$ cat src/rtl/dmem_arbiter.sv
// ---------------------------------------------------------------------------
// dmem_arbiter
// Two-port data-memory arbiter. Port 0 is the core load/store unit and
// port 1 is the program loader. Both share one synchronous single-port
// memory (read data returns one cycle after the access strobe).
//
// Ownership is tracked by a three-state FSM (IDLE, OWN0, OWN1). A grant is
// issued combinationally whenever the current owner is requesting. A beat
// counter bounds how long one owner keeps the memory while the other port
// is waiting.
//
// Configuration macro: ARB_RR_EN
//   defined   : ties in IDLE go to the port that did not own the last grant,
//               and both owners can be preempted after MAX_BURST beats.
//   undefined : fixed priority, port 0 wins ties and is never preempted;
//               port 1 is preempted after MAX_BURST beats when port 0 waits.
//
// Parameters
//   ADDR_W     address width of the memory and both requesters
//   DATA_W     data width of the memory and both requesters
//   MAX_BURST  beats granted to one owner while the other port requests
//
// Ports
//   clk                  clock, rising edge
//   rst_n                asynchronous reset, active HIGH despite the name
//   req0/req1            access request
//   we0/we1              1 = write, 0 = read
//   addr0/addr1          byte address
//   wdata0/wdata1        write data
//   gnt0/gnt1            access issued to memory this cycle
//   rvalid0/rvalid1      read data valid this cycle
//   rdata0/rdata1        read data (zero when rvalid is low)
//   mem_en/mem_we        memory strobe / write enable
//   mem_addr/mem_wdata   memory address / write data (zero when idle)
//   mem_rdata            memory read data, one cycle after a read strobe
// ---------------------------------------------------------------------------
module dmem_arbiter #(
    parameter int ADDR_W    = 32,
    parameter int DATA_W    = 32,
    parameter int MAX_BURST = 8
) (
    input  logic              clk,
    input  logic              rst_n,
    input  logic              req0,
    input  logic              we0,
    input  logic [ADDR_W-1:0] addr0,
    input  logic [DATA_W-1:0] wdata0,
    input  logic              req1,
    input  logic              we1,
    input  logic [ADDR_W-1:0] addr1,
    input  logic [DATA_W-1:0] wdata1,
    output logic              gnt0,
    output logic              gnt1,
    output logic              rvalid0,
    output logic              rvalid1,
    output logic [DATA_W-1:0] rdata0,
    output logic [DATA_W-1:0] rdata1,
    output logic              mem_en,
    output logic              mem_we,
    output logic [ADDR_W-1:0] mem_addr,
    output logic [DATA_W-1:0] mem_wdata,
    input  logic [DATA_W-1:0] mem_rdata
);

    // Counter wide enough to hold MAX_BURST-1 (at least one bit).
    localparam int CNT_W = (MAX_BURST > 1) ? $clog2(MAX_BURST) : 1;
    localparam logic [CNT_W-1:0] CNT_MAX  = CNT_W'(MAX_BURST - 1);
    localparam logic [CNT_W-1:0] CNT_ONE  = CNT_W'(1);
    localparam logic [CNT_W-1:0] CNT_ZERO = CNT_W'(0);

`ifdef ARB_RR_EN
    localparam logic RR_EN = 1'b1;
`else
    localparam logic RR_EN = 1'b0;
`endif

    typedef enum logic [1:0] {
        IDLE = 2'd0,
        OWN0 = 2'd1,
        OWN1 = 2'd2
    } state_t;

    state_t           state_r;
    state_t           state_nxt_s;
    logic [CNT_W-1:0] cnt_r;
    logic [CNT_W-1:0] cnt_nxt_s;
    logic             last_owner_r;
    logic             rvalid0_r;
    logic             rvalid1_r;
    logic             cnt_at_max_s;
    logic             tie_pick1_s;
    logic             any_gnt_s;

    // Grants are a pure function of ownership and the owner's request.
    always_comb begin
        gnt0 = 1'b0;
        gnt1 = 1'b0;
        if (state_r == OWN0) begin
            gnt0 = req0;
        end else if (state_r == OWN1) begin
            gnt1 = req1;
        end else begin
            gnt0 = 1'b0;
            gnt1 = 1'b0;
        end
    end

    assign any_gnt_s    = gnt0 | gnt1;
    assign cnt_at_max_s = (cnt_r == CNT_MAX);

    // Tie-break in IDLE: round-robin picks the port that did not own the
    // last grant; fixed priority always picks port 0.
    always_comb begin
        tie_pick1_s = 1'b0;
        if (RR_EN) begin
            tie_pick1_s = (last_owner_r == 1'b0);
        end else begin
            tie_pick1_s = 1'b0;
        end
    end

    // Next-state logic: entry from IDLE, release on dropped request, and
    // burst-limit preemption with a direct owner-to-owner handover.
    always_comb begin
        state_nxt_s = state_r;
        case (state_r)
            IDLE: begin
                if (req0 && req1) begin
                    state_nxt_s = tie_pick1_s ? OWN1 : OWN0;
                end else if (req0) begin
                    state_nxt_s = OWN0;
                end else if (req1) begin
                    state_nxt_s = OWN1;
                end else begin
                    state_nxt_s = IDLE;
                end
            end
            OWN0: begin
                if (!req0) begin
                    state_nxt_s = req1 ? OWN1 : IDLE;
                end else if (RR_EN && cnt_at_max_s && req1) begin
                    // Port 0 is only preemptible in round-robin mode.
                    state_nxt_s = OWN1;
                end else begin
                    state_nxt_s = OWN0;
                end
            end
            OWN1: begin
                if (!req1) begin
                    state_nxt_s = req0 ? OWN0 : IDLE;
                end else if (cnt_at_max_s && req0) begin
                    state_nxt_s = OWN0;
                end else begin
                    state_nxt_s = OWN1;
                end
            end
            default: begin
                state_nxt_s = IDLE;
            end
        endcase
    end

    // Beat counter: cleared on any ownership change, counts granted beats
    // and saturates at MAX_BURST-1 while the other port is quiet.
    always_comb begin
        cnt_nxt_s = cnt_r;
        if (state_nxt_s != state_r) begin
            cnt_nxt_s = CNT_ZERO;
        end else if (any_gnt_s && !cnt_at_max_s) begin
            cnt_nxt_s = cnt_r + CNT_ONE;
        end else begin
            cnt_nxt_s = cnt_r;
        end
    end

    // Memory-side mux: driven from the granted port, all zero when idle.
    always_comb begin
        mem_en    = 1'b0;
        mem_we    = 1'b0;
        mem_addr  = {ADDR_W{1'b0}};
        mem_wdata = {DATA_W{1'b0}};
        if (gnt0) begin
            mem_en    = 1'b1;
            mem_we    = we0;
            mem_addr  = addr0;
            mem_wdata = wdata0;
        end else if (gnt1) begin
            mem_en    = 1'b1;
            mem_we    = we1;
            mem_addr  = addr1;
            mem_wdata = wdata1;
        end else begin
            mem_en    = 1'b0;
            mem_we    = 1'b0;
            mem_addr  = {ADDR_W{1'b0}};
            mem_wdata = {DATA_W{1'b0}};
        end
    end

    // FSM state, beat counter and last-owner record.
    always_ff @(posedge clk or posedge rst_n) begin
        if (rst_n) begin
            state_r      <= IDLE;
            cnt_r        <= CNT_ZERO;
            last_owner_r <= 1'b1;
        end else begin
            state_r <= state_nxt_s;
            cnt_r   <= cnt_nxt_s;
            if (gnt0) begin
                last_owner_r <= 1'b0;
            end else if (gnt1) begin
                last_owner_r <= 1'b1;
            end else begin
                last_owner_r <= last_owner_r;
            end
        end
    end

    // Read-return tracking: a granted read flags its port for exactly one
    // cycle, matching the one-cycle memory latency. Reset kills any read
    // still in flight.
    always_ff @(posedge clk or posedge rst_n) begin
        if (rst_n) begin
            rvalid0_r <= 1'b0;
            rvalid1_r <= 1'b0;
        end else begin
            rvalid0_r <= gnt0 & ~we0;
            rvalid1_r <= gnt1 & ~we1;
        end
    end

    assign rvalid0 = rvalid0_r;
    assign rvalid1 = rvalid1_r;

    // Return data is steered to the waiting port only; zero otherwise.
    always_comb begin
        rdata0 = {DATA_W{1'b0}};
        rdata1 = {DATA_W{1'b0}};
        if (rvalid0_r) begin
            rdata0 = mem_rdata;
        end else begin
            rdata0 = {DATA_W{1'b0}};
        end
        if (rvalid1_r) begin
            rdata1 = mem_rdata;
        end else begin
            rdata1 = {DATA_W{1'b0}};
        end
    end

endmodule

$ cat config.mk
export PLATFORM = ihp-sg13g2
export DESIGN_NAME = dmem_arbiter
export DESIGN_NICKNAME = d
export VERILOG_FILES = /design/src/rtl/dmem_arbiter.sv
export SDC_FILE = /design/constraint.sdc
export NUM_CORES = 1
export LEC_CHECK = 0
export BUFFER_PORTS_ARGS = -buffer_cell sg13g2_buf_2
export CAP_MARGIN = 20
export CORE_AREA = 30 30 121 142
export CTS_BUF_LIST = sg13g2_buf_4
export CTS_CLUSTER_DIAMETER = 80
export CTS_CLUSTER_SIZE = 5
export DETAILED_ROUTE_END_ITERATION = 6
export DIE_AREA = 0 0 151 172
export PLACE_DENSITY = 0.73
export SKIP_CTS_REPAIR_TIMING = 1
export SYNTH_ARGS = -nofsm -noshare
export SYNTH_HDL_FRONTEND = slang
export SYNTH_SLANG_ARGS = --single-unit
$ cat constraint.sdc
create_clock -name clk -period 1 [get_ports clk]
set_clock_uncertainty 0.1 [all_clocks]
set_input_delay 0.2 -clock clk [delete_from_list [all_inputs] [get_ports clk]]
set_output_delay 0.2 -clock clk [all_outputs]
set_load 0.005 [all_outputs]
==> flow_summary.yaml <==
clock_tree:
  clock-sinks: 7
  cts.clk_slew.worst_paths_ns: 0.03
  cts_made_buffers: 3
  worstSkewPairLatency_ns: 0.16
  htreeDepth: 1
  clock_path_buffers: 2
  cts_tree: "done"
  cts_root_buf: "buf_4"
logic_synthesis:
  synth_compound_area_frac: 0.335
  ys_types: 20
  synthCells: 256
  synth_comb_area_leader: "compound AO/OA/AOI/OAI gates"
  syn-cell-area_mm2: 0.00249
  synth-seq-cells: 7
  yosysWarnings: 1
  yosys-top-cells-area: "a22oi_1 29%, and2_1 24%, inv_1 15%"
  synth.avg_cell_area_um2: 9.74
  synth_xor_area_frac: 0.00583
  synth_top_area_cell: "a22oi_1"
  synth_nets: 422
  ys_area_mm2: 0.00249
  synth_top_area_frac: 0.287
  yosysSeqAreaShare: 0.138
  yosys.area_share.simple: 0.279
  synth.area.mux_share: 0
drt:
  post_drt_wl_per_cell_um: 32.8
  first_iter_violations: 132
  drc: 0
  final_antenna_net_count: 0
  num_vias: 2903
  viasPerCell: 4.90
  drt_wl_total_um: 19500
  dr.pass1.iters: 5
worst_setup_path:
  r2r_cells: 6
  path_max_fanout: 8
  worstSetupEndpointType: "primary output"
  crit_path_cell_trace: "nand3b_1 -> inv_2 -> buf_8 -> buf_4 -> a22oi_1 -> inv_1 -> buf_2"
  r2r-end: "cnt_r[1]"
  cp.arrival_ns: 1.01
  timing.rr.start: "state_r[1]"
  reg2reg_slack_ns: -0.09
  required_ns: 0.70
  path_buf_inv: 5
  critPathSlowestCell: "dfrbpq_2"
  crit_family: "buffers and inverters"
  cp_slowest_stage_delay_ns: 0.19
  crit_path_start_kind: "flop"
  path_class: "flop to primary output"
global_routing:
  grt_max_degree: 9
  grt_overflow: 0
  grt_pass1_wl_um: 24700
  track_usage: 0.0933
  antenna_found_initial: 0
  grt_pass1_vias: 2837
outcome:
  failed_checks: "setup timing"
  outcome: "complete, but fails checks"
final_layout:
  area_delta_synth_final_pct: 144
  fin_nets: 760
  diodes: 0
  design_area_mm2: 0.00609
  instances_no_fill: 593
  drive_above_1_share: 0.587
floorplanning:
  rows: 29
  die-width_um: 151
  core_area_mm2: 0.00994
  die_area_mm2: 0.0260
  die_h_um: 172
  start_util: 0.251
  tapCellCount: 0
  io_pins: 300
timing:
  max_freq_ghz: 0.762
  slew_viol_final: 0
  relSlewSlack: 0.921
  hold_viol_final: 0
  worst_slack_ns: -0.313
  setup-tns-final_ns: -19.62
  rsz0062_at_grt: "true"
  setup_viol: 87
  drv_fanout: 0
  worstMarginPinSlew_ns: 0.199
  finalCritPeriodShare: 1.31
  period_minus_slack_ns: 1.31
worst_hold_path:
  whs_endpoint: "rvalid1"
  hold_class: "primary input to flop"
  worstHoldStart: "we1"
  holdPathStages: 2
run:
  maxCapViolCount: 0
placed_design:
  preCtsSetupSlack_ns: -0.245
  dp.cells: 580
  hpwl_um: 17800
  gp_congestion: 0.667
  placedInstanceArea_mm2: 0.00551
  portBuffers: 299
power_and_ir_drop:
  powerDensity_mw_per_mm2: 226
  static-leakage-power_nw: 308
  peakVddDrop_mv: 1.86
-- kinds of logic after synthesis --
group,Yosys count
AO/OA/AOI/OAI,77
XOR/XNOR,1
buffers and inverters,94
flip-flops,7
AND/OR/NAND/NOR,77
-- flip-flops by register name, indices dropped and copies added (netlist names) --
register / flops
rvalid0: 1
state_r: 2
rvalid1: 1
cnt_r: 3
-- layer usage --
metal   up-vias  wire length, um  global-route usage
Metal5        -                1                   0
Metal1     1515                -                   -
Metal4        2              280                   0
Metal2     1322             7910               0.185
Metal3       64            11300               0.187
-- where the power goes --
group          internal [mW]  switching (mW)
Combinational          0.473           0.317
Sequential             0.398         0.00962
Clock                  0.112          0.0667
Total                  0.984           0.393
-- cells in the mapped netlist, drive strengths merged --
master  instances
o21ai           3
nor3            1
a221oi          2
inv            71
and2           65
a21o            2
dfrbpq          7
nand3b          2
nand2           4
xor2            1
a22oi          66
nor4            1
nor2            3
nand3           1
buf            23
a21oi           4
-- how the worst max path moves through the flow --
| stage | to | slack, ns | from | cells past startpoint |
|---|---|---|---|---|
| after floorplan | mem_addr[0] | -0.03 | state_r[1] | 5 |
| after global placement | mem_wdata[25] | -0.22 | req1 | 8 |
| after detailed placement | mem_addr[8] | -0.24 | req1 | 8 |
| after CTS | mem_wdata[15] | -0.36 | state_r[1] | 7 |
| final | mem_addr[19] | -0.31 | state_r[1] | 7 |
| after global routing | mem_addr[22] | -0.40 | state_r[0] | 8 |
-- per-stage QoR --
step                power, mW   util  hold WS (ns)
floorplan               0.625      -         0.156
global placement         1.08  0.554         0.178
detailed placement       1.10  0.554         0.172
CTS                      1.28  0.559        0.0655
global route             1.45  0.612        0.0669
finish                   1.38  0.612        0.0645
-- final cells by class --
cell class / instances / area, um2
Fill cell: 557 / 3860
Timing Repair Buffer: 356 / 3750
Multi-Input combinational cell: 155 / 1550
Inverter: 71 / 390
Sequential cell: 7 / 350
Clock buffer: 3 / 43.5
Clock inverter: 1 / 5.44
-- cell usage in the layout, fill, tap and decap left out --
master / count
a21o_1: 2
a21oi_1: 4
a221oi_1: 2
a22oi_1: 66
and2_1: 65
buf_1: 17
buf_16: 6
buf_2: 306
buf_4: 9
buf_8: 21
dfrbpq_1: 3
dfrbpq_2: 4
inv_1: 70
inv_2: 2
nand2_1: 4
nand3_1: 1
nand3b_1: 2
nor2_1: 3
nor3_1: 1
nor4_1: 1
o21ai_1: 3
xor2_1: 1
Note: power is estimated with default switching activity, not from simulation.
